File: src/rtl/dphy_lane_sequencer.sv
// D-PHY upstream lane sequencer: LP stop -> HS entry -> [sync 0xB8] -> payload -> trail.
// Optional sync byte enabled with `define DPHY_SYNC_EN.
module dphy_lane_sequencer #(
  parameter int T_LPX   = 4,
  parameter int T_PREP  = 4,
  parameter int T_ZERO  = 8,
  parameter int T_TRAIL = 6
) (
  input  logic       clk,
  input  logic       rst,
  input  logic [7:0] in_data,
  input  logic       in_valid,
  input  logic       in_last,
  output logic       in_ready,
  output logic [1:0] State,
  output logic [1:0] RGB_out,
  output logic       busy,
  output logic       underrun
);

  typedef enum logic [2:0] {
    ST_STOP, ST_RQST, ST_PREP, ST_ZERO, ST_SYNC, ST_DATA, ST_TRAIL
  } state_t;

`ifdef DPHY_SYNC_EN
  localparam logic [7:0] SYNC_BYTE = 8'hB8;
`endif

  state_t     state_q, state_d;
  logic [7:0] cnt_q, cnt_d;
  logic [7:0] sreg_q, sreg_d;
  logic [1:0] idx_q, idx_d;
  logic       last_q, last_d;
  logic       in_ready_q, in_ready_d;
  logic [1:0] st_q, st_d;
  logic [1:0] sym_q, sym_d;
  logic       busy_q, busy_d;
  logic       und_q, und_d;
  logic       accept;

  assign accept   = in_valid & in_ready_q;
  assign in_ready = in_ready_q;
  assign State    = st_q;
  assign RGB_out  = sym_q;
  assign busy     = busy_q;
  assign underrun = und_q;

  always_comb begin
    state_d = state_q;
    cnt_d   = cnt_q;
    sreg_d  = sreg_q;
    idx_d   = idx_q;
    last_d  = last_q;
    und_d   = 1'b0;
    case (state_q)
      ST_STOP: if (in_valid) begin
        state_d = ST_RQST;
        cnt_d   = 8'(T_LPX - 1);
      end
      ST_RQST: if (cnt_q == 8'd0) begin
        state_d = ST_PREP;
        cnt_d   = 8'(T_PREP - 1);
      end else cnt_d = cnt_q - 8'd1;
      ST_PREP: if (cnt_q == 8'd0) begin
        state_d = ST_ZERO;
        cnt_d   = 8'(T_ZERO - 1);
      end else cnt_d = cnt_q - 8'd1;
      ST_ZERO: if (cnt_q == 8'd0) begin
`ifdef DPHY_SYNC_EN
        state_d = ST_SYNC;
        sreg_d  = SYNC_BYTE;
        idx_d   = 2'd0;
        last_d  = 1'b0;
`else
        // First byte is fetched on the final HS_ZERO cycle when there is no sync byte.
        if (accept) begin
          state_d = ST_DATA;
          sreg_d  = in_data;
          idx_d   = 2'd0;
          last_d  = in_last;
        end else begin
          state_d = ST_TRAIL;
          cnt_d   = 8'(T_TRAIL - 1);
          und_d   = 1'b1;
        end
`endif
      end else cnt_d = cnt_q - 8'd1;
`ifdef DPHY_SYNC_EN
      ST_SYNC,
`endif
      ST_DATA: begin
        if (idx_q != 2'd3) begin
          idx_d  = idx_q + 2'd1;
          sreg_d = {2'b00, sreg_q[7:2]};
        end else if (last_q) begin
          state_d = ST_TRAIL;
          cnt_d   = 8'(T_TRAIL - 1);
        end else if (accept) begin
          state_d = ST_DATA;
          sreg_d  = in_data;
          idx_d   = 2'd0;
          last_d  = in_last;
        end else begin
          state_d = ST_TRAIL;
          cnt_d   = 8'(T_TRAIL - 1);
          und_d   = 1'b1;
        end
      end
      ST_TRAIL: if (cnt_q == 8'd0) state_d = ST_STOP;
                else cnt_d = cnt_q - 8'd1;
      default: state_d = ST_STOP;
    endcase
  end

  // Outputs are derived from the next state so they register together with it.
  always_comb begin
    st_d  = 2'b10;
    sym_d = 2'b11;
    case (state_d)
      ST_STOP:  begin st_d = 2'b10; sym_d = 2'b11;       end
      ST_RQST:  begin st_d = 2'b10; sym_d = 2'b10;       end
      ST_PREP:  begin st_d = 2'b10; sym_d = 2'b01;       end
      ST_ZERO:  begin st_d = 2'b01; sym_d = 2'b00;       end
      ST_SYNC,
      ST_DATA:  begin st_d = 2'b00; sym_d = sreg_d[1:0]; end
      ST_TRAIL: begin st_d = 2'b11; sym_d = 2'b00;       end
      default:  begin st_d = 2'b10; sym_d = 2'b11;       end
    endcase
    busy_d     = (state_d != ST_STOP);
    in_ready_d = ((state_d == ST_SYNC) || (state_d == ST_DATA)) && (idx_d == 2'd3) && !last_d;
`ifndef DPHY_SYNC_EN
    in_ready_d = in_ready_d || ((state_d == ST_ZERO) && (cnt_d == 8'd0));
`endif
  end

  always_ff @(posedge clk) begin
    if (rst) begin
      state_q    <= ST_STOP;
      cnt_q      <= 8'd0;
      sreg_q     <= 8'd0;
      idx_q      <= 2'd0;
      last_q     <= 1'b0;
      in_ready_q <= 1'b0;
      st_q       <= 2'b10;
      sym_q      <= 2'b11;
      busy_q     <= 1'b0;
      und_q      <= 1'b0;
    end else begin
      state_q    <= state_d;
      cnt_q      <= cnt_d;
      sreg_q     <= sreg_d;
      idx_q      <= idx_d;
      last_q     <= last_d;
      in_ready_q <= in_ready_d;
      st_q       <= st_d;
      sym_q      <= sym_d;
      busy_q     <= busy_d;
      und_q      <= und_d;
    end
  end

endmodule
File: config.mk
export PLATFORM = asap7
export DESIGN_NAME = dphy_lane_sequencer
export DESIGN_NICKNAME = d
export VERILOG_FILES = /design/src/rtl/dphy_lane_sequencer.sv
export SDC_FILE = /design/constraint.sdc
export NUM_CORES = 1
export LEC_CHECK = 0
export ABC_AREA = 1
export BUFFER_PORTS_ARGS = -buffer_cell BUFx2_ASAP7_75t_R
export CAP_MARGIN = 20
export CELL_PAD_IN_SITES_DETAIL_PLACEMENT = 1
export CELL_PAD_IN_SITES_GLOBAL_PLACEMENT = 2
export CORE_MARGIN = 1
export CORE_UTILIZATION = 34
export CORNER = TC
export CTS_CLUSTER_SIZE = 25
export DETAILED_ROUTE_END_ITERATION = 8
export PLACE_DENSITY_LB_ADDON = 0.1
export SKIP_CTS_REPAIR_TIMING = 1
export SLEW_MARGIN = 10
export SYNTH_ARGS = -nofsm -noshare
export SYNTH_HDL_FRONTEND = slang
export SYNTH_SLANG_ARGS = --single-unit
File: constraint.sdc
# times in ps, capacitances in fF
create_clock -name clk -period 300 [get_ports clk]
set_input_delay 60 -clock clk [delete_from_list [all_inputs] [get_ports clk]]
set_output_delay 60 -clock clk [all_outputs]
set_load 2 [all_outputs]
File: asap7_excerpts/config.mk
# Excerpt of asap7/config.mk
# A value set with ?= is a default, which the design's own settings replace.
export DONT_USE_CELLS          = *x1p*_ASAP7* *xp*_ASAP7*
export DONT_USE_CELLS          += SDF* ICG*
export MIN_ROUTING_LAYER       ?= M2
export MIN_CLK_ROUTING_LAYER   ?= M4
export MAX_ROUTING_LAYER       ?= M7
File: asap7_excerpts/tech.lef
# Excerpt of asap7/lef/asap7_tech_1x_201209.lef
LAYER M2
  TYPE ROUTING ;
  DIRECTION HORIZONTAL ;
  WIDTH 0.018 ;
  PITCH 0.045 0.036 ;
END M2
LAYER M3
  TYPE ROUTING ;
  DIRECTION VERTICAL ;
  PITCH 0.036 ;
  WIDTH 0.018 ;
END M3
LAYER M4
  TYPE ROUTING ;
  DIRECTION HORIZONTAL ;
  PITCH 0.048 ;
  WIDTH 0.024 ;
END M4
LAYER M5
  TYPE ROUTING ;
  DIRECTION VERTICAL ;
  PITCH 0.048 ;
  WIDTH 0.024 ;
END M5
LAYER M6
  TYPE ROUTING ;
  DIRECTION HORIZONTAL ;
  PITCH 0.064 ;
  WIDTH 0.032 ;
END M6
LAYER M7
  TYPE ROUTING ;
  DIRECTION VERTICAL ;
  PITCH 0.064 ;
  WIDTH 0.032 ;
  TYPE ROUTING ;
  DIRECTION VERTICAL ;
END M7
# Excerpt of asap7/lef/asap7sc7p5t_28_R_1x_220121a.lef
SITE asap7sc7p5t
  CLASS CORE ;
  SIZE 0.054 BY 0.270 ;
END asap7sc7p5t
File: asap7_excerpts/setRC.tcl
# Excerpt of asap7/setRC.tcl
# Resistance in kohm and capacitance in fF, per um of wire. Final timing uses extracted values instead.
set_layer_rc -layer M2 -resistance 4.62311E-02 -capacitance 1.84542E-01
set_layer_rc -layer M3 -resistance 3.63251E-02 -capacitance 1.53955E-01
set_layer_rc -layer M4 -resistance 2.03083E-02 -capacitance 1.89434E-01
set_layer_rc -layer M5 -resistance 1.93005E-02 -capacitance 1.71593E-01
set_layer_rc -layer M6 -resistance 1.18619E-02 -capacitance 1.76146E-01
set_layer_rc -layer M7 -resistance 1.25311E-02 -capacitance 1.47030E-01
set_wire_rc -signal -resistance 3.23151E-02 -capacitance 1.73323E-01
set_wire_rc -clock -resistance 5.13971E-02 -capacitance 1.44549E-01
File: asap7_excerpts/cells.lib
/* Excerpt of the cell library that the flow read, with its values unchanged. Cells: for some kinds
   of gate, the type with the most total area after synthesis of the first run. Some cells of the
   worst setup path after layout of the first run are included. Delay tables are given for some arcs
   of that path, cut to the rows and columns near its slews and loads. Units and nominal conditions,
   the same in each file, are given once. Everything else is left out. */
/* asap7/lib/NLDM/asap7sc7p5t_INVBUF_RVT_TT_nldm_220122.lib.gz */
library (asap7sc7p5t_INVBUF_RVT_TT_nldm_211120) {
  delay_model : table_lookup;
  capacitive_load_unit (1,ff);
  leakage_power_unit : "1pW";
  time_unit : "1ps";
  voltage_unit : "1V";
  input_threshold_pct_fall : 50;
  input_threshold_pct_rise : 50;
  nom_temperature : 25;
  nom_voltage : 0.7;
  output_threshold_pct_fall : 50;
  output_threshold_pct_rise : 50;
  slew_lower_threshold_pct_fall : 10;
  slew_lower_threshold_pct_rise : 10;
  slew_upper_threshold_pct_fall : 90;
  slew_upper_threshold_pct_rise : 90;
  operating_conditions (PVT_0P7V_25C) {
    process : 1;
    temperature : 25;
    voltage : 0.7;
  }
  lu_table_template (delay_template_7x7_x1) {
    variable_1 : input_net_transition;
    variable_2 : total_output_net_capacitance;
  }
  cell (INVx1_ASAP7_75t_R) {
    area : 0.04374;
    pin (Y) {
      direction : output;
      function : "!A";
      timing () {
        related_pin : "A";
        timing_sense : negative_unate;
        timing_type : combinational;
        cell_rise (delay_template_7x7_x1) {
          index_1 ("40, 80, 160");
          index_2 ("2.88, 5.76");
          values ( \
            "28.2361, 39.9619", \
            "38.7407, 54.3196", \
            "53.061, 74.7708" \
          );
        }
      }
    }
    pin (A) {
      direction : input;
      capacitance : 0.619928;
      rise_capacitance : 0.619928;
      fall_capacitance : 0.619647;
    }
  }
}
/* asap7/lib/NLDM/asap7sc7p5t_OA_RVT_TT_nldm_211120.lib.gz */
library (asap7sc7p5t_OA_RVT_TT_nldm_211120) {
  lu_table_template (delay_template_7x7_x1) {
    variable_1 : input_net_transition;
    variable_2 : total_output_net_capacitance;
  }
  cell (OAI21x1_ASAP7_75t_R) {
    area : 0.11664;
    pin (Y) {
      direction : output;
      function : "(!A1 * !A2) + (!B)";
      timing () {
        related_pin : "A2";
        timing_sense : negative_unate;
        timing_type : combinational;
        cell_rise (delay_template_7x7_x1) {
          index_1 ("5, 10, 20, 40, 80");
          index_2 ("0.72, 1.44, 2.88");
          values ( \
            "10.3322, 13.1683, 18.7966", \
            "11.6909, 14.5349, 20.1832", \
            "14.1583, 17.2087, 22.8561", \
            "17.7709, 21.4119, 27.9083", \
            "22.9054, 27.3503, 35.5232" \
          );
        }
      }
    }
    pin (A1) {
      direction : input;
      capacitance : 1.1124;
      rise_capacitance : 1.1124;
      fall_capacitance : 1.09705;
    }
    pin (A2) {
      direction : input;
      capacitance : 0.952497;
      rise_capacitance : 0.952497;
      fall_capacitance : 0.952422;
    }
    pin (B) {
      direction : input;
      capacitance : 1.25069;
      rise_capacitance : 1.24855;
      fall_capacitance : 1.25069;
    }
  }
}
/* asap7/lib/NLDM/asap7sc7p5t_SEQ_RVT_TT_nldm_220123.lib */
library (asap7sc7p5t_SEQ_RVT_TT_nldm_220123) {
  lu_table_template (delay_template_7x7) {
    variable_1 : input_net_transition;
    variable_2 : total_output_net_capacitance;
  }
  cell (DFFHQNx1_ASAP7_75t_R) {
    area : 0.2916;
    leakage_power () {
      value : 229.737;
    }
    pin (QN) {
      direction : output;
      function : "IQN";
      timing () {
        related_pin : "CLK";
        timing_sense : non_unate;
        timing_type : rising_edge;
        cell_fall (delay_template_7x7) {
          index_1 ("20, 40, 80");
          index_2 ("1.44, 2.88, 5.76, 11.52");
          values ( \
            "55.6394, 63.9543, 76.3841, 97.0178", \
            "61.2689, 69.5821, 82.014, 102.663", \
            "69.0054, 77.3232, 89.7627, 110.403" \
          );
        }
      }
    }
    pin (CLK) {
      direction : input;
      capacitance : 0.474736;
      rise_capacitance : 0.474467;
      fall_capacitance : 0.474736;
    }
    pin (D) {
      direction : input;
      capacitance : 0.558822;
      rise_capacitance : 0.558822;
      fall_capacitance : 0.555706;
    }
    ff (IQN,IQNN) {
      clocked_on : "CLK";
      next_state : "!D";
    }
  }
}
/* asap7/lib/NLDM/asap7sc7p5t_SIMPLE_RVT_TT_nldm_211120.lib.gz */
library (asap7sc7p5t_SIMPLE_RVT_TT_nldm_211120) {
  lu_table_template (delay_template_7x7_x1) {
    variable_1 : input_net_transition;
    variable_2 : total_output_net_capacitance;
  }
  cell (NAND2x1_ASAP7_75t_R) {
    area : 0.08748;
    leakage_power () {
      value : 91.2355;
    }
    pin (Y) {
      direction : output;
      function : "(!A) + (!B)";
      timing () {
        related_pin : "B";
        timing_sense : negative_unate;
        timing_type : combinational;
        cell_fall (delay_template_7x7_x1) {
          index_1 ("5, 10, 20, 40, 80");
          index_2 ("0.72, 1.44");
          values ( \
            "6.5223, 8.65977", \
            "8.14373, 10.2745", \
            "10.2158, 13.1088", \
            "12.9037, 16.8992", \
            "15.9811, 21.3879" \
          );
        }
      }
    }
    pin (A) {
      direction : input;
      capacitance : 0.990183;
      rise_capacitance : 0.990183;
      fall_capacitance : 0.953971;
    }
    pin (B) {
      direction : input;
      capacitance : 0.990331;
      rise_capacitance : 0.988843;
      fall_capacitance : 0.990331;
    }
  }
  cell (NAND2x2_ASAP7_75t_R) {
    area : 0.1458;
    pin (Y) {
      direction : output;
      function : "(!A) + (!B)";
      timing () {
        related_pin : "B";
        timing_sense : negative_unate;
        timing_type : combinational;
        cell_rise (delay_template_7x7_x1) {
          index_1 ("20, 40");
          index_2 ("2.88, 5.76");
          values ( \
            "16.9193, 22.8014", \
            "22.6464, 30.0821" \
          );
        }
      }
    }
    pin (A) {
      direction : input;
      capacitance : 1.92205;
      rise_capacitance : 1.92205;
      fall_capacitance : 1.84754;
    }
    pin (B) {
      direction : input;
      capacitance : 2.03952;
      rise_capacitance : 2.03814;
      fall_capacitance : 2.03952;
    }
  }
  cell (NAND3x1_ASAP7_75t_R) {
    area : 0.16038;
    pin (Y) {
      direction : output;
      function : "(!A) + (!B) + (!C)";
      timing () {
        related_pin : "A";
        timing_sense : negative_unate;
        timing_type : combinational;
        cell_fall (delay_template_7x7_x1) {
          index_1 ("40, 80");
          index_2 ("2.88, 5.76, 11.52");
          values ( \
            "22.8364, 32.2364, 48.2353", \
            "29.0211, 41.6064, 60.9784" \
          );
        }
      }
    }
    pin (A) {
      direction : input;
      capacitance : 1.29358;
      rise_capacitance : 1.29249;
      fall_capacitance : 1.29358;
    }
    pin (B) {
      direction : input;
      capacitance : 1.26033;
      rise_capacitance : 1.26033;
      fall_capacitance : 1.20717;
    }
    pin (C) {
      direction : input;
      capacitance : 1.208;
      rise_capacitance : 1.208;
      fall_capacitance : 1.14982;
    }
  }
  cell (NOR2x1_ASAP7_75t_R) {
    area : 0.08748;
    leakage_power () {
      value : 82.0628;
    }
    pin (Y) {
      direction : output;
      function : "(!A * !B)";
      timing () {
        related_pin : "B";
        timing_sense : negative_unate;
        timing_type : combinational;
        cell_fall (delay_template_7x7_x1) {
          index_1 ("20, 40");
          index_2 ("1.44, 2.88");
          values ( \
            "14.8341, 19.867", \
            "19.5744, 26.2043" \
          );
        }
      }
    }
    pin (A) {
      direction : input;
      capacitance : 1.00136;
      rise_capacitance : 0.963743;
      fall_capacitance : 1.00136;
    }
    pin (B) {
      direction : input;
      capacitance : 1.01718;
      rise_capacitance : 1.01718;
      fall_capacitance : 1.01471;
    }
  }
}
# Word-level counts from Yosys, hierarchy flattened
# Index checks and enable logic that the tools add are counted.
[totals]
regBits = 29
latch_bits = 0
ram_bits = 0
memories = 0
word_cells = 84
rom_bits = 0
output_inout_bits = 7
input_bits = 12
[classes]
mux = 41
reduce_logical = 14
n_div = 0
n_bitwise = 1
mul = 0
order_cmp = 0
shifts = 0
n_eq_ne = 15
n_addsub = 2
[ops]
columns = ["operator", "count"]
rows = [
  ["2-to-1 mux 8 bit", 12],
  ["one-hot mux 8 bit (6 select lines)", 1],
  ["2-to-1 mux 3 bit", 7],
  ["one-hot mux 3 bit (6 select lines)", 1],
  ["zero test 8 bit", 2],
  ["one-hot mux 8 bit (2 select lines)", 1],
  ["equality test 3 bit (second input constant)", 5],
  ["equality test 3 x 2 -> 1 bit (second input constant)", 4],
  ["2-to-1 mux 2 bit", 5],
  ["2-to-1 mux 1 bit", 9],
  ["one-hot mux 2 bit (4 select lines)", 1],
  ["subtractor 8 x 1 -> 8 bit (second input constant)", 1],
  ["equality test 3 x 1 -> 1 bit (second input constant)", 2],
  ["one-hot mux 2 bit (3 select lines)", 1],
  ["!= test 2 bit (second input constant)", 2],
  ["one-hot mux 1 bit (2 select lines)", 2],
  ["one-hot mux 2 bit (2 select lines)", 1],
  ["OR reduction 2 bit", 2],
  ["logical AND 1 bit", 3],
  ["zero test 3 bit", 1],
  ["!= test 3 bit (second input constant)", 1],
  ["AND reduction 3 bit", 1],
  ["nonzero test 3 bit", 1],
  ["adder 2 x 1 -> 2 bit (second input constant)", 1],
  ["5 further kinds", 6],
]

# Depth between registers and ports, before layout
# Gate-level depths: netlist of the first run.
[logic_depth]
word_depth = 10
ltp_mapped = 12
depth_no_buf = 12

# Worst setup path after synthesis of the first run
# Ideal clock, no wire load.
[synth_timing]
path_type = "reg2reg"
from = "register state_q[0]"
to = "register sym_q[0] (netlist: RGB_out[0])"
t_arrival_ps = 283.3
path_stages_with_launch = 12
synth_period_minus_slack_ps = 301.0
path_buffers = 0
required_ps = 282.3
setup_slack_ps = -1.0
setup_ps = 17.7
cell_sequence = "DFFHQNx1 -> INVx2 -> NAND2x2 -> NOR2x2 -> INVx3 -> NOR2x1 -> INVx2 -> AND3x1 -> NAND2x1 -> AND2x4 -> INVx3 -> AO21x2"
[synth_between]
elab_chain_cells = 5
word_cells_on_any_way = 23
cone_classes = "eq/ne (11); mux (9); reduce/logical (3)"
[synth_lines]
columns = ["element", "line_no", "rtl"]
rows = [
  ["start: declaration", "29", "state_t state_q, state_d;"],
  ["start signal: assignment", "149", "state_q <= state_d;"],
  ["equality test 3 bit, or another cell as far along", "55", "case (state_q)"],
  ["one-hot mux 3 bit (6 select lines)", "55", ""],
  ["equality test 3 bit / equality test 3 x 2 -> 1 bit (equally long branches)", "119", "case (state_d)"],
  ["OR reduction 2 bit, on equally long branches", "-", ""],
  ["one-hot mux 2 bit (4 select lines) *", "119", ""],
  ["end signal: assignment", "156", "sym_q <= sym_d;"],
  ["end: declaration", "36", "logic [1:0] sym_q, sym_d;"],
]
# Mark *: on every way between the ends. The rest lies on a longest branch, timed or not.
# A chain may end at the register's enable or synchronous reset.

# Worst setup path in the final report of the first run
[layout_timing]
from = "register state_q[2]"
to = "register in_ready_q (netlist: in_ready)"
[layout_between]
elab_chain_cells = 7
word_cells_on_any_way = 27
cone_classes = "eq/ne (9); mux (10); reduce/logical (8)"
[layout_lines]
columns = ["element", "line_no", "rtl"]
rows = [
  ["equality test 3 bit, or another cell as far along", "55", ""],
  ["one-hot mux 3 bit (6 select lines)", "55", ""],
  ["equality test 3 bit", "130", "in_ready_d = ((state_d == ST_SYNC) || (state_d == ST_DATA)) && (idx_d == 2'd3) && !last_d;"],
  ["logical OR 1 bit", "130", ""],
  ["logical AND 1 bit (2 in a row)", "130", ""],
  ["logical OR 1 bit *", "132", "in_ready_d = in_ready_d || ((state_d == ST_ZERO) && (cnt_d == 8'd0));"],
  ["end signal: assignment", "154", "in_ready_q <= in_ready_d;"],
  ["end: declaration", "34", "logic in_ready_q, in_ready_d;"],
]
# Marked as above.

# Use of the excerpt's cells after synthesis of the first run
[synth_cell_usage]
columns = ["cell", "count", "total_area_um2"]
rows = [
  ["DFFHQNx1", 27, 7.873],
  ["NAND2x1", 32, 2.799],
  ["NOR2x1", 32, 2.799],
  ["OAI21x1", 19, 2.216],
  ["INVx1", 31, 1.356],
  ["NAND2x2", 6, 0.875],
  ["NAND3x1", 4, 0.642],
  ["types not in the excerpt (23)", 75, 7.917],
  ["total", 226, 26.477],
]

# Cell delays on the worst setup path of the routed design of the first run
# Extracted parasitics: loads include the wires, and delays are computed at the effective capacitance, not at the whole load.
[layout_launch]
path_type = "reg2reg"
launch_clk_at_ps = 53.4
[layout_arcs]
columns = ["cell", "arc", "edges", "input_wire_delay_ps", "in_slew_ps", "load_fF", "arc_delay_ps", "t_out_ps"]
rows = [
  ["DFFHQNx1", "CLK to QN", "rise to fall", 0.0, 51.6, 4.43, 78.3, 131.7],
  ["INVx1", "A to Y", "fall to rise", 0.4, 47.1, 3.95, 34.6, 166.7],
  ["NAND3x1", "A to Y", "rise to fall", 0.2, 45.0, 3.01, 23.9, 190.9],
  ["NAND2x2", "B to Y", "fall to rise", 0.3, 31.2, 4.65, 24.1, 215.3],
  ["NOR2x1", "B to Y", "rise to fall", 0.5, 30.4, 2.27, 20.6, 236.4],
  ["OAI21x1", "A2 to Y", "fall to rise", 0.2, 30.0, 1.07, 17.6, 254.2],
  ["NAND2x1", "B to Y", "rise to fall", 0.1, 21.8, 1.27, 12.7, 266.9],
  ["NOR2x1", "B to Y", "fall to rise", 0.1, 14.5, 2.16, 17.0, 284.0],
  ["NAND2x1", "B to Y", "rise to fall", 0.1, 24.2, 1.12, 12.5, 296.6],
  ["NOR2x1", "B to Y", "fall to rise", 0.1, 14.2, 1.16, 12.7, 309.4],
  ["NAND2x1", "B to Y", "rise to fall", 0.1, 15.9, 1.10, 10.7, 320.2],
  ["OAI21x1", "A2 to Y", "fall to rise", 0.1, 12.2, 0.64, 11.9, 332.2],
]
[layout_path_end]
t_arrival_ps = 332.2
required_ps = 338.7
setup_slack_ps = 6.5

==> results.sh, run 1 <==
export IMPL_max_cap_violations=0
export IMPL_slew_violations=0
export IMPL_m4_length_um=19
export IMPL_synth_fa_ha_area_frac=0
export IMPL_synth_comb_area_leader="simple AND/OR/NAND/NOR gates"
export IMPL_cts_max_level=1
export IMPL_critPathKind="register to register"
export IMPL_initial_core_util=0.350
export IMPL_tns_ps=0
export IMPL_finalSetupViolCount=0
export IMPL_pwr_density_cell_nw_per_um2=21500
export IMPL_root_buffer="BUFx2"
export IMPL_syn_nets=238
export IMPL_crit_required_ps=339
export IMPL_clk_latency_ps=55
export IMPL_top_layer="M5"
export IMPL_routedWlPerCell_um=1.59
export IMPL_die_area_sq_um=117
export IMPL_synth_top_cell_by_area="DFFHQNx1"
export IMPL_ys_flop_type="DFFHQNx1"
export IMPL_placed_cells=327
export IMPL_synth_xor_area_frac=0.0121
export IMPL_grt_max_degree=15
export IMPL_skew_ps=7.59
export IMPL_diodes=0
export IMPL_cts_sinks=27
export IMPL_outcome="completed"
export IMPL_min_path_cells=3
export IMPL_period_share=0.978
export IMPL_post_dp_hpwl_um=451
export IMPL_drc=0
export IMPL_hold_viol=0
export IMPL_worstSetupEndpointType="register"
export IMPL_grt_pass1_wl_um=876
export IMPL_finalNetCount=284
export IMPL_cts_buffers=3
export IMPL_start_kind="register"
export IMPL_cts_tree="done"
export IMPL_area_growth_pct=22.4
export IMPL_drt_m2_wl_um=232
export IMPL_slew_limit_headroom=0.834
export IMPL_vias=1867
export IMPL_yosysWarnings=1
export IMPL_gp_congestion=0.594
export IMPL_ys_types=30
export IMPL_first_iter_violations=17
export IMPL_reg2reg_depth=11
export IMPL_crit_slowest_cell="DFFHQNx1"
export IMPL_syn_area_sq_um=26.5
export IMPL_netlist_top_cells_count="NAND2x1, NOR2x1, INVx1, DFFHQNx1, OAI21x1"
export IMPL_io_pins=19
export IMPL_crit_chain="INVx1 > NAND3x1 > NAND2x2 > NOR2x1 > OAI21x1 > NAND2x1 > NOR2x1 > NAND2x1 > NOR2x1 > NAND2x1 > OAI21x1"
export IMPL_firstDrtPassIters=3
export IMPL_io_buffers=18
export IMPL_period_needed_ps=294
export IMPL_ys_seq_area_frac=0.297
export IMPL_drt_total_wl_um=533
export IMPL_synth_compound_area_frac=0.236
export IMPL_cts_max_path_buffers=2
export IMPL_ys_ff_latch=27
export IMPL_syn_area_per_cell_sq_um=0.117
export IMPL_synth_top_area_share=0.297
export IMPL_synth_simple_gate_area_frac=0.361
export IMPL_rsz0062_at_grt="yes"
export IMPL_core_sq_um=75.6
export IMPL_core_rowCount=32
export IMPL_wl_m3_um=272
export IMPL_hold_path_class="input port to register"
export IMPL_grt_use_total=0.0602
export IMPL_worst_slew_pin_transition_ps=53.2
export IMPL_antenna_left=0
export IMPL_gr_total_overflow=0
export IMPL_synthArstFlopShare=0
export IMPL_cp_max_fo=4
export IMPL_die_y_um=10.8
export IMPL_viasPerCell=5.57
export IMPL_clk_pin_slew_ps=52
export IMPL_drive_above_1_share=0.351
export IMPL_p_leak_uw=0.0300
export IMPL_instances_no_fill=335
export IMPL_ir_worst_vdd_mv=4.68
export IMPL_die_x_um=10.8
export IMPL_slowest_delay_ps=78
export IMPL_fmax_ghz=3.41
export IMPL_synth_cells=226
export IMPL_grt_pass1_vias=1928
export IMPL_synth_area_leaders="DFFHQNx1, NAND2x1, NOR2x1"
export IMPL_cp_arrival_ps=332
==> cell type report <==
class	count	area (sq um)
repair buffers	45	3.73
multi-input cells	153	16.5
flip-flops and latches	27	7.87
clock buffers	4	0.292
well taps	64	1.87
fillers	521	43.2
inverters	42	2.10
==> power by group <==
group | total (uW) | internal (uW) | leakage [uW] | switching, uW
registers | 171 | 153 | 0.00598 | 17.2
clock network | 47.0 | 13.7 | 0.000273 | 33.3
logic | 480 | 197 | 0.0237 | 283
total | 698 | 364 | 0.0300 | 334
==> registers in the layout, indices dropped and copies added, names as in the netlist <==
signal    flops
busy          1
sreg_q        6
last_q        1
idx_q         2
RGB_out       2
in_ready      1
State         2
state_q       3
cnt_q         8
underrun      1
==> worst paths after layout <==
| check | slack [ps] | end | start |
|---|---|---|---|
| min | 30 | sreg_q[6]$_SDFFE_PP0P_ | in_data[6] |
| min reg2reg | 62 | sreg_q[6]$_SDFFE_PP0P_ | sreg_q[6]$_SDFFE_PP0P_ |
| max | 6 | in_ready$_SDFF_PP0_ | state_q[2]$_SDFF_PP0_ |
| max reg2reg | 6 | in_ready$_SDFF_PP0_ | state_q[2]$_SDFF_PP0_ |
==> routing by layer <==
layer  global-route usage  up-vias
M1                      -      805
M2                  0.133     1018
M3                  0.131       34
M4                 0.0142       10
M5                 0.0103        0
M6                      0        0
M7                      0        -
==> through the flow <==
step	setup slack (ps)	hold WS, ps	util	total power [uW]	instance area (sq um)
after floorplan	0.802	59.1	-	536	26.5
after global placement	3.03	62.4	0.415	632	31.3
after detailed placement	2.51	61.6	0.415	631	31.3
after CTS	-4.15	28.3	0.419	675	31.6
after global routing	-7.72	26.6	0.429	730	32.4
final	6.46	29.5	0.429	698	32.4
==> placed cells by master (no fill, tap or decap), types with 5 or more instances in the layout <==
master and n:
BUFx2 22, OAI21x1 19, AO32x1 5, INVx3 5, DFFHQNx1 27, NAND2x1 30
INVx2 5, INVx1 31, OA21x2 6, AOI21x1 10, NOR2x1 31, BUFx3 26
NAND2x2 8, AO21x1 9, AND2x2 7
==> logic make-up after synthesis <==
family,count (synthesis)
and+or+nand+nor,96
buffers and inverters,46
AOI/OAI and AO/OA,55
DFF,27
xor gates and xnor gates,2
==> critical path: cells and delay by family, from the launching register on <==
kind | cells | cell delay [ps]
AO/OA/AOI/OAI | 2 | 29
buffers and inverters | 1 | 35
flip-flops | 1 | 78
AND/OR/NAND/NOR | 8 | 134
No activity file was read; power rests on OpenSTA's default activity.
==> inputs of run 2 (changes only) <==
--- a/config.mk
+++ b/config.mk
@@ -13,3 +13,3 @@
 export CORE_MARGIN = 1
-export CORE_UTILIZATION = 34
+export CORE_UTILIZATION = 38
 export CORNER = TC
==> constraint.sdc (replaced) <==
# times in ps, capacitances in fF
create_clock -name clk -period 320 [get_ports clk]
set_input_delay 64 -clock clk [delete_from_list [all_inputs] [get_ports clk]]
set_output_delay 64 -clock clk [all_outputs]
set_load 1 [all_outputs]
==> results.sh, run 2 (same netlist as run 1, synthesis figures left out) <==
export IMPL_cts_buffers=3
export IMPL_viasPerCell=5.80
export IMPL_grt_use_total=0.0622
export IMPL_power_uw=600
export IMPL_firstDrtPassIters=3
export IMPL_hold_viol=0
export IMPL_final_cell_mix="NAND2x1, NOR2x1, INVx1"
export IMPL_whs_ps=33.9
export IMPL_rsz0062_at_grt="no"
export IMPL_worst_slew_pin_transition_ps=103
export IMPL_slew_limit_headroom=0.678
export IMPL_drc=0
export IMPL_final_util=0.453
export IMPL_crit_required_ps=362
export IMPL_largest_register_ffs=8
export IMPL_multiInputGateArea_sq_um=16.1
export IMPL_pre_cts_ws_ps=7.59
export IMPL_io_pins=19
export IMPL_cp_max_fo=5
export IMPL_p_sw_frac=0.489
export IMPL_p_int_uw=306
export IMPL_period_needed_ps=305
export IMPL_pwr_density_cell_nw_per_um2=19700
export IMPL_top_regs="cnt_q: 8 flops, sreg_q: 6 flops, state_q: 3 flops"
export IMPL_grt_max_degree=15
export IMPL_fmax_ghz=3.28
export IMPL_vias=1833
export IMPL_min_path_cells=3
export IMPL_die_y_um=10.3
export IMPL_finalNetCount=269
export IMPL_antenna_left=0
export IMPL_max_cap_violations=0
export IMPL_cp_arrival_ps=347
export IMPL_io_buffers=18
export IMPL_layout_setup_ws_ps=14.8
export IMPL_largest_register="cnt_q"
export IMPL_pwr_share_clk=0.072
export IMPL_diodes=0
export IMPL_finalSetupViolCount=0
export IMPL_clk_latency_ps=53
export IMPL_core_rowCount=30
export IMPL_grt_pass1_vias=1765
export IMPL_outcome="completed"
export IMPL_fillers=488
export IMPL_die_x_um=10.3
export IMPL_skew_ps=5.38
export IMPL_min_to="sreg_q[6]$_SDFFE_PP0P_"
export IMPL_initial_core_util=0.393
export IMPL_hold_path_class="input port to register"
export IMPL_ir_worst_vdd_mv=3.22
export IMPL_start_kind="register"
export IMPL_cts_sinks=27
export IMPL_gr_total_overflow=0
export IMPL_root_buffer="BUFx2"
export IMPL_gp_congestion=0.530
export IMPL_critPathKind="register to register"
export IMPL_register_area_sq_um=7.87
export IMPL_drt_total_wl_um=521
export IMPL_drive_above_1_share=0.293
export IMPL_slew_violations=0
export IMPL_worstSetupEndpointType="register"
export IMPL_reg2reg_depth=11
export IMPL_p_sw_uw=293
export IMPL_rr_startpoint="cnt_q[2]$_SDFF_PP0_"
export IMPL_post_dp_hpwl_um=437
export IMPL_r2r_slack_ps=15
export IMPL_grt_pass1_wl_um=861
export IMPL_cts_tree="done"
export IMPL_period_share=0.954
export IMPL_routedWlPerCell_um=1.65
export IMPL_cts_max_path_buffers=2
export IMPL_sequentialPowerShare=0.269
export IMPL_p_leak_uw=0.0270
export IMPL_rr_endpoint="RGB_out[0]$_SDFF_PP1_"
export IMPL_core_sq_um=67.4
export IMPL_p_comb_frac=0.659
export IMPL_cts_max_level=1
export IMPL_die_area_sq_um=107
export IMPL_clk_pin_slew_ps=48
export IMPL_worstHoldStart="in_data[6]"
export IMPL_first_iter_violations=31
export IMPL_area_growth_pct=15.2
export IMPL_tns_ps=0
-- run 2: metrics by stage --
stage,std cells,area (sq um)
final,316,30.5
after global routing,316,30.5
after CTS,315,30.4
after detailed placement,311,30.1
after global placement,311,30.1
after floorplan,226,26.5
-- run 2: final cells by class --
cell class,instances,share of cell area
inverter,42,0.0688
multi-input combinational,153,0.529
clock buffer,4,0.00956
sequential,27,0.258
tap,60,0.0574
timing repair buffer,30,0.0774
-- run 2: per-layer routing --
metal  wire length (um)  track usage  part of all wire  up-vias
M1                    -            -                 -      776
M2                  246        0.153              0.47     1012
M3                  247        0.121              0.47       33
M4                   18       0.0141             0.035       12
M5                    8       0.0132             0.015        0
M6                    0            0                 0        0
M7                    0            0                 0        -
-- run 2: worst max path at each step --
stage                           from  cells after the start                     to
2_1_floorplan  state_q[0]$_SDFF_PP0_                     11  RGB_out[0]$_SDFF_PP1_
3_3_place_gp                in_valid                     10  RGB_out[0]$_SDFF_PP1_
3_5_place_dp                in_valid                     10  RGB_out[0]$_SDFF_PP1_
4_1_cts          cnt_q[0]$_SDFF_PP0_                     11  RGB_out[0]$_SDFF_PP1_
5_1_grt          cnt_q[2]$_SDFF_PP0_                     11  RGB_out[0]$_SDFF_PP1_
6_report         cnt_q[2]$_SDFF_PP0_                     11  RGB_out[0]$_SDFF_PP1_
-- run 2: power groups by stage --
stage	combinational [uW]	sequential, uW	clock, uW
after floorplan	330	170	0
after global placement	397	167	0
after detailed placement	396	167	0
after CTS	398	162	44.1
after global routing	419	163	46.7
final	395	161	43.0
-- run 2: critical path: stages (launching register included) --
cell,delay (ps)
DFFHQNx1,76
NAND2x2,27
NOR2x2,21
NAND2x2,29
NOR2x2,25
INVx3,22
NAND3x2,13
NAND2x2,17
INVx4,13
AND2x4,21
INVx3,8
AO21x2,19
